$ cat src/rtl/fp16_pkg.sv
// Shared types and constants for the half-precision memory adder engine.
// The state enum and operand struct are used by the top and the align stage.
package fp16_pkg;

  localparam int         BIAS    = 15;
  localparam logic [4:0] EXP_MAX = 5'h1F;
  localparam int         MANT_W  = 11;

  typedef struct packed {
    logic       sign;
    logic [4:0] exp;
    logic [9:0] frac;
  } fp16_t;

  typedef enum logic [3:0] {
    S_IDLE, S_LD0, S_LD1, S_LD2, S_LD3, S_LDW,
    S_ALIGN, S_ADD, S_NORM, S_WRH, S_WRL, S_DONE
  } state_t;

  // Hidden bit is simply |exp; exponent 0 gets no denormal adjustment.
  function automatic logic [MANT_W-1:0] unpackMant(input fp16_t v);
    return {|v.exp, v.frac};
  endfunction

endpackage

$ cat src/rtl/fp16_align_shift.sv
// Picks the larger-magnitude operand (ties go to operand 1) and right-shifts
// the smaller mantissa by the exponent difference, dropping shifted-out bits.
module fp16_align_shift
  import fp16_pkg::*;
(
  input  fp16_t             i_a,
  input  fp16_t             i_b,
  output fp16_t             o_big,
  output logic [MANT_W-1:0] o_bigMant,
  output logic [MANT_W-1:0] o_smallMant,
  output logic [4:0]        o_expBig
);

  fp16_t      w_small;
  logic [4:0] w_shift;

  always_comb begin
    if ({i_b.exp, i_b.frac} > {i_a.exp, i_a.frac}) begin
      o_big   = i_b;
      w_small = i_a;
    end else begin
      o_big   = i_a;
      w_small = i_b;
    end
    o_expBig  = o_big.exp;
    o_bigMant = unpackMant(o_big);
    w_shift   = o_big.exp - w_small.exp;
    if (w_shift >= 5'd11)
      o_smallMant = '0;
    else
      o_smallMant = unpackMant(w_small) >> w_shift;
  end

endmodule

$ cat src/rtl/fp16_mem_add_engine.sv
// Multi-cycle fp16 adder: loads two operands from data memory, adds them with
// truncation, writes the result back, then holds done until start rises.
module fp16_mem_add_engine
  import fp16_pkg::*;
#(
  parameter int AW        = 8,
  parameter int BASE_ADDR = 128
)
(
  input  logic          clk,
  input  logic          reset,
  input  logic          start,
  output logic          done,
  output logic          err,
  output logic [AW-1:0] mem_addr,
  input  logic [7:0]    mem_rd_data,
  output logic          mem_wr_en,
  output logic [7:0]    mem_wr_data
);

  state_t             r_state, w_stateNext;
  logic               r_startQ;
  logic [15:0]        r_op1, r_op2;
  fp16_t              r_big;
  logic [MANT_W-1:0]  r_bigMant, r_smallMant;
  logic [4:0]         r_expBig;
  logic [11:0]        r_sum;
  logic [15:0]        r_result;
  logic               r_done, r_err;

  fp16_t              w_op1, w_op2, w_big;
  logic [MANT_W-1:0]  w_bigMant, w_smallMant;
  logic [4:0]         w_expBig;
  logic               w_signDiff;
  logic [5:0]         w_expN;
  logic [9:0]         w_fracN;
  logic [15:0]        w_result;

  assign w_op1      = fp16_t'(r_op1);
  assign w_op2      = fp16_t'(r_op2);
  assign w_signDiff = w_op1.sign ^ w_op2.sign;

  fp16_align_shift u_align (
    .i_a         (w_op1),
    .i_b         (w_op2),
    .o_big       (w_big),
    .o_bigMant   (w_bigMant),
    .o_smallMant (w_smallMant),
    .o_expBig    (w_expBig)
  );

  // A high start aborts from any state; a falling start launches from IDLE.
  always_comb begin
    w_stateNext = r_state;
    if (start) begin
      w_stateNext = S_IDLE;
    end else begin
      case (r_state)
        S_IDLE:  if (r_startQ) w_stateNext = S_LD0;
        S_LD0:   w_stateNext = S_LD1;
        S_LD1:   w_stateNext = S_LD2;
        S_LD2:   w_stateNext = S_LD3;
        S_LD3:   w_stateNext = S_LDW;
        S_LDW:   w_stateNext = S_ALIGN;
        S_ALIGN: w_stateNext = S_ADD;
        S_ADD:   w_stateNext = S_NORM;
        S_NORM:  w_stateNext = S_WRH;
        S_WRH:   w_stateNext = S_WRL;
        S_WRL:   w_stateNext = S_DONE;
        S_DONE:  w_stateNext = S_DONE;
        default: w_stateNext = S_IDLE;
      endcase
    end
  end

  always_ff @(posedge clk) begin
    if (reset) begin
      r_state  <= S_IDLE;
      r_startQ <= 1'b0;
      r_done   <= 1'b0;
      r_err    <= 1'b0;
    end else begin
      r_state  <= w_stateNext;
      r_startQ <= start;
      r_done   <= (w_stateNext == S_DONE);
      r_err    <= (r_state == S_WRL) && (w_stateNext == S_DONE) && w_signDiff;
    end
  end

  // Read data trails the address by one cycle, so each capture uses the
  // address issued in the previous state.
  always_ff @(posedge clk) begin
    if (reset) begin
      r_op1       <= '0;
      r_op2       <= '0;
      r_big       <= '0;
      r_bigMant   <= '0;
      r_smallMant <= '0;
      r_expBig    <= '0;
      r_sum       <= '0;
      r_result    <= '0;
    end else begin
      case (r_state)
        S_LD1:   r_op1[15:8] <= mem_rd_data;
        S_LD2:   r_op1[7:0]  <= mem_rd_data;
        S_LD3:   r_op2[15:8] <= mem_rd_data;
        S_LDW:   r_op2[7:0]  <= mem_rd_data;
        S_ALIGN: begin
          r_big       <= w_big;
          r_bigMant   <= w_bigMant;
          r_smallMant <= w_smallMant;
          r_expBig    <= w_expBig;
        end
        S_ADD:   r_sum    <= {1'b0, r_bigMant} + {1'b0, r_smallMant};
        S_NORM:  r_result <= w_result;
        default: ;
      endcase
    end
  end

  // Normalize with truncation; mismatched signs pass the big operand through.
  always_comb begin
    w_expN  = {1'b0, r_expBig};
    w_fracN = r_sum[9:0];
    if (r_sum[11]) begin
      w_expN  = {1'b0, r_expBig} + 6'd1;
      w_fracN = r_sum[10:1];
    end else if ((r_expBig == 5'd0) && r_sum[10]) begin
      w_expN = 6'd1;
    end
    if (w_signDiff)
      w_result = r_big;
    else if ((w_expN >= {1'b0, EXP_MAX}) || (w_op1.exp == EXP_MAX) || (w_op2.exp == EXP_MAX))
      w_result = {w_op1.sign, EXP_MAX, 10'h000};
    else
      w_result = {w_op1.sign, w_expN[4:0], w_fracN};
  end

  always_comb begin
    mem_addr    = '0;
    mem_wr_en   = 1'b0;
    mem_wr_data = 8'h00;
    case (r_state)
      S_LD0: mem_addr = AW'(BASE_ADDR);
      S_LD1: mem_addr = AW'(BASE_ADDR + 1);
      S_LD2: mem_addr = AW'(BASE_ADDR + 2);
      S_LD3: mem_addr = AW'(BASE_ADDR + 3);
      S_WRH: begin
        mem_addr    = AW'(BASE_ADDR + 4);
        mem_wr_en   = !start && !reset;
        mem_wr_data = r_result[15:8];
      end
      S_WRL: begin
        mem_addr    = AW'(BASE_ADDR + 5);
        mem_wr_en   = !start && !reset;
        mem_wr_data = r_result[7:0];
      end
      default: ;
    endcase
  end

  assign done = r_done;
  assign err  = r_err;

endmodule

$ cat config.mk
export PLATFORM = asap7
export DESIGN_NAME = fp16_mem_add_engine
export DESIGN_NICKNAME = d
export VERILOG_FILES = /design/src/rtl/fp16_pkg.sv /design/src/rtl/fp16_align_shift.sv /design/src/rtl/fp16_mem_add_engine.sv
export SDC_FILE = /design/constraint.sdc
export NUM_CORES = 1
export LEC_CHECK = 0
export BUFFER_PORTS_ARGS = -buffer_cell BUFx2_ASAP7_75t_R
export CORE_ASPECT_RATIO = 1.1
export CORE_MARGIN = 2
export CORE_UTILIZATION = 31
export CORNER = BC
export DETAILED_ROUTE_END_ITERATION = 10
export PLACE_DENSITY = 0.54
export SYNTH_ARGS = -nofsm -noshare
export SYNTH_HDL_FRONTEND = slang
export SYNTH_SLANG_ARGS = --single-unit
$ cat constraint.sdc
# times in ps, capacitances in fF
create_clock -name clk -period 420 [get_ports clk]
set_input_delay 42 -clock clk [delete_from_list [all_inputs] [get_ports clk]]
set_output_delay 42 -clock clk [all_outputs]
set_load 0.5 [all_outputs]
==> results of run 1 <==
power groups by stage:
| stage | clock [mW] | sequential, mW | combinational (mW) |
|---|---|---|---|
| 6_report | 0.225 | 0.341 | 0.0861 |
| 5_1_grt | 0.238 | 0.342 | 0.0904 |
| 4_1_cts | 0.228 | 0.341 | 0.0861 |
| 3_5_place_dp | 0 | 0.355 | 0.0861 |
| 3_3_place_gp | 0 | 0.355 | 0.0863 |
| 2_1_floorplan | 0 | 0.354 | 0.0796 |
kinds of logic after synthesis:
family | share of synthesized area [%]
fa+ha+maj | 3.21
other cells | 0.0482
buf+inv | 8.14
simple gates | 19.1
compound gates | 32.7
xor+xnor | 6.26
flops | 30.5
cell usage after synthesis, types with 4 or more instances:
cell type   n
BUFx4f      5
AO21x1     54
AND2x2     38
OR3x1      18
XOR2x2     12
OAI22x1    17
INVx1      53
OA211x2    77
BUFx2      56
AOI211x1   23
AOI22x1     6
DFFHQNx1   95
OA21x2     21
AO221x1     4
XNOR2x2    18
OAI21x1     4
AOI21x1    20
AO22x1      7
MAJx2      16
AND3x1     17
OR4x1      10
NAND2x1    72
AND4x1      9
FAx1        4
OR2x2      14
NOR2x1      9
XNOR2x1     5
OA22x2     10
metrics by stage:
| stage | util [%] | instances | hold WS, ps | area, sq um |
|---|---|---|---|---|
| floorplan | - | 713 | 34.3 | 91.0 |
| global placement | 32.4 | 813 | 35.2 | 92.4 |
| detailed placement | 32.4 | 813 | 35.6 | 92.4 |
| CTS | 33.0 | 829 | 2.69 | 94.2 |
| global route | 33.0 | 829 | 2.55 | 94.2 |
| finish | 33.0 | 829 | 4.95 | 94.2 |
flip-flops by register name (all words and copies together), names as in the netlist:
| register | cells |
|---|---|
| r_op2 | 16 |
| r_state | 4 |
| done | 1 |
| r_op1 | 16 |
| r_big | 10 |
| r_sum | 12 |
| r_expBig | 5 |
| r_bigMant | 2 |
| r_smallMant | 11 |
| err | 1 |
| r_startQ | 1 |
| r_result | 16 |
layer usage:
| layer | up-vias | share of wire [%] | routed length, microns |
|---|---|---|---|
| M1 | 2475 | - | - |
| M2 | 3503 | 44 | 839 |
| M3 | 207 | 50 | 962 |
| M4 | 32 | 4.4 | 85 |
| M5 | 0 | 1.7 | 32 |
| M6 | 0 | 0 | 0 |
| M7 | - | 0 | 0 |
worst paths after layout:
kind	endpoint
worst max register to register	r_smallMant[0]$_SDFFE_PP0P_
worst min-delay path	r_startQ$_SDFF_PP0_
worst min register to register	r_smallMant[4]$_SDFFE_PP0P_
worst max-delay path	r_smallMant[0]$_SDFFE_PP0P_
layout make-up:
| cell class | instances | area (sq um) |
|---|---|---|
| flip-flops and latches | 95 | 27.7 |
| inverters | 53 | 2.32 |
| repair buffers | 35 | 2.70 |
| tie cells | 4 | 0.175 |
| fillers | 1346 | 191 |
| clock buffers | 10 | 1.15 |
| multi-input cells | 496 | 55.7 |
| clock inverters | 6 | 0.729 |
| well taps | 130 | 3.79 |
==> impl_results.md, run 1 <==
- Status: finished clean
- Area Overhead vs Synth: 3.77%
- Post-CTS setup buffers: 0
- Nets: around 710
- Post-Syn Instances: between 700 and 800
- Die H: 22.0 microns
- CTS clk-pin slew, worst paths: roughly 25 ps
- Tcrit/Tclk final: slightly above 90%
- CP Data Required Time: 459 ps
- CTS Buffer Depth: 2
- Synth cell types: 38
- Placed wire-length estimate: 1400 microns
- Die width: between 20 and 25 microns
- Final hold viol count: 0
- Crit path max fanout: 16
- Gr busiest metal: M2
- IO Count: 30
- Commonest non-fill, non-tap cells in the layout: DFFHQNx1 (95), OA211x2 (77), NAND2x1 (72)
- Detailed Routing Iterations Pass 1: 4
- Gp weighted congestion: approximately 0.55
- Vias in the first global route: between 5000 and 6000
- Worst slack, placed: 39.7 ps
- Maximum vdd drop: 1990 uV
- CP peak stage delay: slightly below 60 ps
- Power density cells: 6930 nW/um^2
- CTS Sinks: 95
- Ant diodes: 0
- Core area: ~290 sq um
- Slowest-stage cell, CP: DFFHQNx1
- Max Fclk: between 2 and 3 GHz
- Worst-path cell chain: XNOR2x1 > AND4x1 > AND4x1 > OAI21x1 > OAI21x1 > AO22x1 > XNOR2x2 > AND2x2 > OR4x1 > OA211x2 > OAI22x1
- Syn_area_per_cell: 0.128 sq um
- Ranking of synthesized cells by area: DFFHQNx1 (31%), OA211x2 (9.9%), NAND2x1 (6.9%)
- Via count: 6217
- Wire per inst: between 2 and 2.5 microns
- Sw Share: 29.7%
- Least-Margin Pin Slew: ~220 ps
- Worst reg2reg path depth: 11
- Ys Warns: 1
- CP Class: register to register
- DR iter-0 viols: 184
- DRT Wirelength: around 1900 microns
- Setup violators final: 0
- CP startpoint kind: register
- Grt total ovfl: 0
- Crit. End Element: register
- PostCTS Resize Cnt: 0
- Starting Density: approximately a third
- HP Class: input pin to register
- CTS Hold Buffers Added: 0
- Seq/Total Area, Yosys: a little under a third
- Cell taking the most area after synthesis: DFFHQNx1
- Static leakage: approximately 63 nW
- GR Layer Usage M4: 1.08%
- RSZ-0062 raised after global routing: false
- IO Port Bufs: 25
- CTS tree: done
- Setup TNS: 0 ps
- Primary FF master, synth: DFFHQNx1
- Via-to-Cell Ratio: around 7.5
- WP data arrival: between 400 and 500 ps
- Net switching power: slightly below 0.2 mW
- CTS H-tree lvls: 3
- Pint: roughly 0.46 mW
- Fin crit period: 389 ps
- Yosys reg bits: 95
- Grt M2 use: between 10% and 20%
- Hold Startpoint: start
- Skew final: between 5 and 6 ps
- Sequential power share: a little over half
- R2r setup slk: between 30 and 40 ps
- Total power: about 0.65 mW
- CP delay by family, top: compound AO/OA/AOI/OAI gates
- Final WS setup: roughly 31 ps
- RR Startpoint: r_op2[13]$_SDFFE_PP0P_
- Comb pwr share: between 10% and 20%
- Hold path depth: 2
- Largest net degree at the start of global routing: just over 50
- Commonest non-fill, non-tap cell in the layout: DFFHQNx1
- DR DRC count: 0
- Worst path depth: 11
- Max-cap violations: 0
- Row Count: 65
- Num CTS Buffers: 9
- Worst-skew pair later-pin latency: around 53 ps
- Clock power share: between 30 and 40%
- First-pass GRT wire length: about 3000 microns
- Routed Antenna Nets: 0
- Fraction of layout instances using a drive strength above 1: between 30 and 40%
- GRT Total Usage: under 10%
- Synth top area share: 30.5%
- Synthesized area: a little over 90 sq um
- Crit path from: r_op2[13]$_SDFFE_PP0P_
- Root buffer cell: BUFx4
- Die area: about 450 sq um
- Max-slew headroom: between 30% and 40%
- Synth async-reset ratio: 0%
- M3 GRT Util: a little over a tenth
- Slew Limit Fails: 0
- CP Buf/Inv Count: 0
(Power assumes the default switching activity.)
==> run 2, diff against run 1 <==
Settings changed: CORE_MARGIN 2 to 0.75.
==> run 2 against run 1 <==
Effect of this change:
- sequential cell count did not move
- via count increased by 0.92%
- cell count up 0.24%
- register-to-register slack barely moved
- final area increased by 0.15%
- critical endpoint unchanged
- critical path type unchanged
- worst hold slack better by 0.085 ps
- sequential power about the same
- combinational power barely moved
- routed wire length down 1.9%
- clock-buffer cell count decreased by 1
- power down 1.2%
- largest power group unchanged
==> impl_results.md, run 2 (synthesis results as in run 1) <==
- Vias in the first global route: 5442 (was 5570)
- Worst-path cell chain: XNOR2x1 > AND4x1 > AND4x1 > OAI21x1 > OAI21x1 > AO22x1 > XNOR2x2 > AND2x2 > OR4x1 > OA211x2 > OAI22x1 (unchanged)
- CP startpoint kind: register (unchanged)
- Hold path depth: 2 (unchanged)
- Fillers: 1369 (was 1346)
- CTS clk-pin slew, worst paths: 25 ps (about the same)
- DR DRC count: 0 (unchanged)
- Max Fclk: 2.56 GHz (was 2.57 GHz)
- CTS H-tree lvls: 3 (unchanged)
- Largest net degree at the start of global routing: 51 (unchanged)
- DR iter-0 viols: 230 (was 184)
- Fraction of layout instances using a drive strength above 1: 37.2% (unchanged)
- Cell area after layout: 94.4 sq um (was 94.2 sq um)
- Max-cap violations: 0 (unchanged)
- GRT Total Usage: 6.53% (was 5.19%)
- CP Buf/Inv Count: 0 (unchanged)
- Total power: 0.645 mW (was 0.653 mW)
- Final hold viol count: 0 (unchanged)
- RR Startpoint: r_op2[13]$_SDFFE_PP0P_ (unchanged)
- Gp weighted congestion: 0.558 (was 0.548)
- First-pass GRT wire length: 2940 microns (was 3010 microns)
- CTS Hold Buffers Added: 0 (unchanged)
- CTS tree: done (unchanged)
- Max-slew headroom: 32.7% (was 32.5%)
- Static leakage: 63.1 nW (was 63.2 nW)
- CP peak stage delay: 59 ps (about the same)
- Nets: 709 (unchanged)
- Tcrit/Tclk final: 92.8% (was 92.5%)
- Commonest non-fill, non-tap cells in the layout: DFFHQNx1 (95), OA211x2 (77), NAND2x1 (72) (unchanged)
- Die area: 347 sq um (was 446 sq um)
- Grt total ovfl: 0 (unchanged)
- Worst-skew pair later-pin latency: 53 ps (about the same)
- Wire per inst: 2.27 microns (was 2.32 microns)
- Hold Startpoint: start (unchanged)
- Least-Margin Pin Slew: 215 ps (was 216 ps)
- Detailed Routing Iterations Pass 1: 4 (unchanged)
- Maximum vdd drop: 2050 uV (was 1990 uV)
- Area Overhead vs Synth: 3.93% (was 3.77%)
- Skew final: 6.06 ps (was 5.45 ps)
- Power density cells: 6840 nW/um^2 (was 6930 nW/um^2)
- Crit path max fanout: 16 (unchanged)
- Starting Density: 31.3% (was 31.8%)
- DRT Wirelength: 1880 microns (was 1920 microns)
- PostCTS Resize Cnt: 0 (unchanged)
- Multi-input gate area: 55.7 sq um (unchanged)
- Register area: 27.7 sq um (unchanged)
- Die H: 19.5 microns (was 22.0 microns)
- WP data arrival: 427 ps (about the same)
- Die width: 17.8 microns (was 20.3 microns)
- IO Count: 30 (unchanged)
- CP Class: register to register (unchanged)
- Setup violators final: 0 (unchanged)
- CP delay by family, top: compound AO/OA/AOI/OAI gates (unchanged)
- IO Port Bufs: 25 (unchanged)
- Via-to-Cell Ratio: 7.55 (was 7.50)
- Num CTS Buffers: 9 (unchanged)
- Worst reg2reg path depth: 11 (unchanged)
- Commonest non-fill, non-tap cell in the layout: DFFHQNx1 (unchanged)
- M3 WL: 952 microns (was 962 microns)
- Fin crit period: 390 ps (was 389 ps)
- Setup TNS: 0 ps (unchanged)
- CTS Buffer Depth: 2 (unchanged)
- Root buffer cell: BUFx4 (unchanged)
- Ant diodes: 0 (unchanged)
- WL M2: 830 microns (was 839 microns)
- Worst path depth: 11 (unchanged)
- M4 wire len: 76 microns (was 85 microns)
- Row Count: 66 (was 65)
- HP Class: input pin to register (unchanged)
- Final WS setup: 30.0 ps (was 31.4 ps)
- Via count: 6274 (was 6217)
- Crit. End Element: register (unchanged)
- CP Data Required Time: 457 ps (was 459 ps)
- Largest registers: r_op1 (16), r_op2 (16), r_result (16) (unchanged)
- Core area: 291 sq um (was 285 sq um)
- Placed wire-length estimate: 1380 microns (was 1400 microns)
- RSZ-0062 raised after global routing: false (unchanged)
- Status: finished clean (unchanged)
- Crit path from: r_op2[13]$_SDFFE_PP0P_ (unchanged)
- Worst slack, placed: 41.3 ps (was 39.7 ps)
- Slowest-stage cell, CP: DFFHQNx1 (unchanged)
- DR top layer: M5 (unchanged)
- CTS Sinks: 95 (unchanged)
- Routed Antenna Nets: 0 (unchanged)
- Slew Limit Fails: 0 (unchanged)
- Post-CTS setup buffers: 0 (unchanged)
- Fin util: 32.5% (was 33.0%)
- Post-DP Area: 92.4 sq um (about the same)
run 2: cell count changes in the layout (fill, tap and decap cells not counted):
cell,change
BUFx12,-1
CKINVDCx8,+1
run 2: path summary, 6_finish.rpt:
kind,slack [ps],endpoint
hold / removal,5,r_startQ$_SDFF_PP0_
setup reg to reg,30,r_smallMant[0]$_SDFFE_PP0P_
setup / recovery,30,r_smallMant[0]$_SDFFE_PP0P_
hold reg to reg,36,r_smallMant[4]$_SDFFE_PP0P_
run 2: metrics by stage:
step           cells  hold slack (ps)
5_1_grt          831             2.61
4_1_cts          831             2.96
2_1_floorplan    713             34.3
3_3_place_gp     815             35.1
6_report         831             5.04
3_5_place_dp     815             35.5
run 2: area by class of cell:
cell class / count / share of cell area [%]
Clock inverter: 7 / 1.11
Timing Repair Buffer: 35 / 2.86
Tap cell: 132 / 4.08
Inverter: 53 / 2.46
Clock buffer: 9 / 0.973
Sequential cell: 95 / 29.3
Tie cell: 4 / 0.185
Multi-Input combinational cell: 496 / 59.0
run 2: metal layers:
layer / GRT usage [%] / up-vias
M1: - / 2471
M2: 16.1 / 3556
M3: 13.1 / 217
M4: 1.10 / 30
M5: 1.33 / 0
M6: 0 / 0
M7: 0 / -
run 2: report_power, final:
part	switching [mW]	total (mW)	leakage (nW)	internal, mW
clock	0.147	0.218	1.44	0.0701
combinational	0.0495	0.0862	46.0	0.0367
sequential	0.00186	0.341	15.7	0.340
total	0.199	0.645	63.1	0.446
run 2: worst register-to-register path, delay by kind of cell, from the launching register on:
family / cells / stage delay, ps
AOI/OAI and AO/OA: 5 / 121
and+or+nand+nor: 4 / 124
DFF: 1 / 59
xor gates and xnor gates: 2 / 72
==> run 3, diff against run 2 <==
Settings changed: ABC_AREA from default to 1.
==> run 3 against run 2 <==
Effect of this change:
- sequential cell count did not move
- die area increased by 11%
- setup slack gained 13 ps
- utilization is 0.16 points higher
- register-to-register slack better by 13 ps
- global-route usage increased by 0.43 points
- worst hold slack improved by 0.099 ps
- power is 5.2% higher
- critical path depth rose by 5
==> impl_results.md, run 3 <==
- Root buffer cell: BUFx4 (unchanged)
- Gp weighted congestion: 0.560 (was 0.558)
- Count leader, synth: NAND2x1 (was DFFHQNx1)
- Nets: 871 (was 709)
- CTS Buffer Depth: 2 (unchanged)
- Max-cap violations: 0 (unchanged)
- Crit. End Element: register (unchanged)
- Primary FF master, synth: DFFHQNx1 (unchanged)
- Row Count: 70 (was 66)
- Setup TNS: 0 ps (unchanged)
- Commonest non-fill, non-tap cell in the layout: NAND2x1 (was DFFHQNx1)
- Synth cell types: 38 (unchanged)
- Starting Density: 31.1% (was 31.3%)
- Gr busiest metal: M2 (unchanged)
- Total power: 0.679 mW (was 0.645 mW)
- CTS clk-pin slew, worst paths: 26 ps (was 25 ps)
- CP startpoint kind: register (unchanged)
- Synth top area share: 27.3% (was 30.5%)
- Via-to-Cell Ratio: 6.97 (was 7.55)
- WP data arrival: 417 ps (was 427 ps)
- Worst-skew pair later-pin latency: 55 ps (was 53 ps)
- CTS Sinks: 95 (unchanged)
- Skew final: 5.94 ps (was 6.06 ps)
- Die H: 20.5 microns (was 19.5 microns)
- DRT Wirelength: 2120 microns (was 1880 microns)
- Wire per inst: 2.12 microns (was 2.27 microns)
- Grt total ovfl: 0 (unchanged)
- Largest net degree at the start of global routing: 35 (was 51)
- Ant diodes: 0 (unchanged)
- Compound-cell area share of the yosys netlist: 31.5% (was 32.7%)
- Yosys reg bits: 95 (unchanged)
- Least-Margin Pin Slew: 164 ps (was 215 ps)
- Synth async-reset ratio: 0% (unchanged)
- CTS H-tree lvls: 3 (unchanged)
- Seq/Total Area, Yosys: 27.3% (was 30.5%)
- Via count: 6972 (was 6274)
- HP Class: input pin to register (unchanged)
- Synthesized area: 101 sq um (was 90.8 sq um)
- XOR/XNOR Fraction of Synth Area: 6.22% (was 6.26%)
- M3 GRT Util: 14.6% (was 13.1%)
- Static leakage: 72.4 nW (was 63.1 nW)
- Detailed Routing Iterations Pass 1: 3 (was 4)
- Simple-Gate Fraction of Synth Area: 25.0% (was 19.1%)
- Routed Antenna Nets: 0 (unchanged)
- Cell area after layout: 106 sq um (was 94.4 sq um)
- IO Count: 30 (unchanged)
- DR iter-0 viols: 182 (was 230)
- Ys Warns: 1 (unchanged)
- Die width: 18.7 microns (was 17.8 microns)
- Post-CTS setup buffers: 0 (unchanged)
- Max-slew headroom: 48.7% (was 32.7%)
- Commonest non-fill, non-tap cells in the layout: NAND2x1 (140), INVx1 (101), DFFHQNx1 (95) (was DFFHQNx1 (95), OA211x2 (77), NAND2x1 (72))
- First-pass GRT wire length: 3330 microns (was 2940 microns)
- Power density cells: 6390 nW/um^2 (was 6840 nW/um^2)
- Fraction of layout instances using a drive strength above 1: 27.8% (was 37.2%)
- Max Fclk: 2.65 GHz (was 2.56 GHz)
- Cell taking the most area after synthesis: DFFHQNx1 (unchanged)
- Vias in the first global route: 6276 (was 5442)
- Adder-cell share of the synthesized area: 0.806% (was 3.21%)
- Placed wire-length estimate: 1680 microns (was 1380 microns)
- Largest registers: r_op1 (16), r_op2 (16), r_result (16) (unchanged)
- CP Data Required Time: 460 ps (was 457 ps)
- Post-DP Area: 104 sq um (was 92.4 sq um)
- IO Port Bufs: 25 (unchanged)
- CP Class: register to register (unchanged)
- Core area: 326 sq um (was 291 sq um)
- Final hold viol count: 0 (unchanged)
- Worst Hold Slack: 5.14 ps (was 5.04 ps)
- Tcrit/Tclk final: 89.7% (was 92.8%)
- Fin crit period: 377 ps (was 390 ps)
- Syn_area_per_cell: 0.117 sq um (was 0.128 sq um)
- Most instantiated cells after synthesis: NAND2x1 (140), INVx1 (101), DFFHQNx1 (95) (was DFFHQNx1 (95), OA211x2 (77), NAND2x1 (72))
- Ranking of synthesized cells by area: DFFHQNx1 (27%), NAND2x1 (12%), OA21x2 (7.5%) (was DFFHQNx1 (31%), OA211x2 (9.9%), NAND2x1 (6.9%))
- Maximum vdd drop: 1960 uV (was 2050 uV)
- Status: finished clean (unchanged)
- CTS tree: done (unchanged)
- Num CTS Buffers: 9 (unchanged)
- Grt M2 use: 16.4% (was 16.1%)
- Die area: 383 sq um (was 347 sq um)
- GR Layer Usage M4: 1.21% (was 1.10%)
- Largest family of logic cells by synthesized area: compound AO/OA/AOI/OAI gates (unchanged)
- Area Overhead vs Synth: 4.88% (was 3.93%)
- DR DRC count: 0 (unchanged)
- Post-Syn Instances: 864 (was 710)
- Crit path max fanout: 13 (was 16)
- Slew Limit Fails: 0 (unchanged)
- Setup violators final: 0 (unchanged)
- GRT Total Usage: 6.96% (was 6.53%)
- RSZ-0062 raised after global routing: false (unchanged)
## run 3: changes by cell type after synthesis, sizes merged, moves of 17 or more
| cell | delta |
|---|---|
| NAND2 | +75 |
| AOI21 | +34 |
| AOI211 | -19 |
| OR3 | -17 |
| INV | +51 |
| OA21 | +53 |
| AND2 | -18 |
| OA211 | -38 |
| NOR2 | +63 |
| OAI21 | +35 |
## run 3: layout make-up
type / instances / area [sq um]
clock buffers: 9 / 0.919
clock inverters: 7 / 1.49
fillers: 1581 / 219
inverters: 104 / 4.61
multi-input cells: 605 / 64.4
flip-flops and latches: 95 / 27.7
well taps: 140 / 4.08
tie cells: 4 / 0.175
repair buffers: 37 / 2.92
## run 3: cells by family (layout without fill, tap and decap cells)
kind of cell,after synthesis,count (layout)
AO/OA/AOI/OAI,289,289
AND/OR/NAND/NOR,273,273
buffers and inverters,163,157
flip-flops,95,95
XOR/XNOR,39,39
adder cells (fa/ha/maj),4,4
other,1,4
## run 3: timing repair
action	in CTS	in global routing
setup endpoints to repair	0	0
resized for setup	0	0
hold buffers	1	0
hold endpoints to repair	1	0
## run 3: stage by stage
stage	std cells	util [%]	setup slack (ps)
5_1_grt	1001	32.6	27.4
2_1_floorplan	867	-	91.8
6_report	1001	32.6	43.3
3_5_place_dp	984	31.9	47.3
4_1_cts	1001	32.6	44.1
3_3_place_gp	984	31.9	53.7
## run 3: path summary, 6_finish.rpt
path | startpoint | end | slack, ps | cells past startpoint
setup reg to reg | r_op1[12]$_SDFFE_PP0P_ | r_smallMant[0]$_SDFFE_PP0P_ | 43 | 16
hold reg to reg | r_sum[4]$_SDFFE_PP0P_ | r_sum[4]$_SDFFE_PP0P_ | 37 | 1
setup / recovery | r_op1[12]$_SDFFE_PP0P_ | r_smallMant[0]$_SDFFE_PP0P_ | 43 | 16
hold / removal | mem_rd_data[1] | r_op2[9]$_SDFFE_PP0P_ | 5 | 2
## run 3: layer usage
metal | vias to the layer above | routed length (microns)
M1 | 2818 | -
M7 | - | 0
M4 | 31 | 82
M3 | 208 | 1070
M5 | 0 | 36
M2 | 3915 | 926
M6 | 0 | 0
## run 3: critical path: stages, from the launching register on
cell	delay, ps
DFFHQNx1	65
XNOR2x2	40
NAND2x2	17
NOR2x2	13
NAND2x2	12
NOR2x1	11
AOI21x1	47
NAND2x1	13
NAND2x1	21
NOR2x2	17
NAND2x1	17
INVx2	10
OAI21x1	12
AOI21x1	14
NOR2x1	23
OAI21x1	14
AOI21x1	10
## run 3: power breakdown
group / switching [mW] / internal [mW]
registers: 0.00194 / 0.340
logic: 0.0799 / 0.0357
clock network: 0.151 / 0.0711
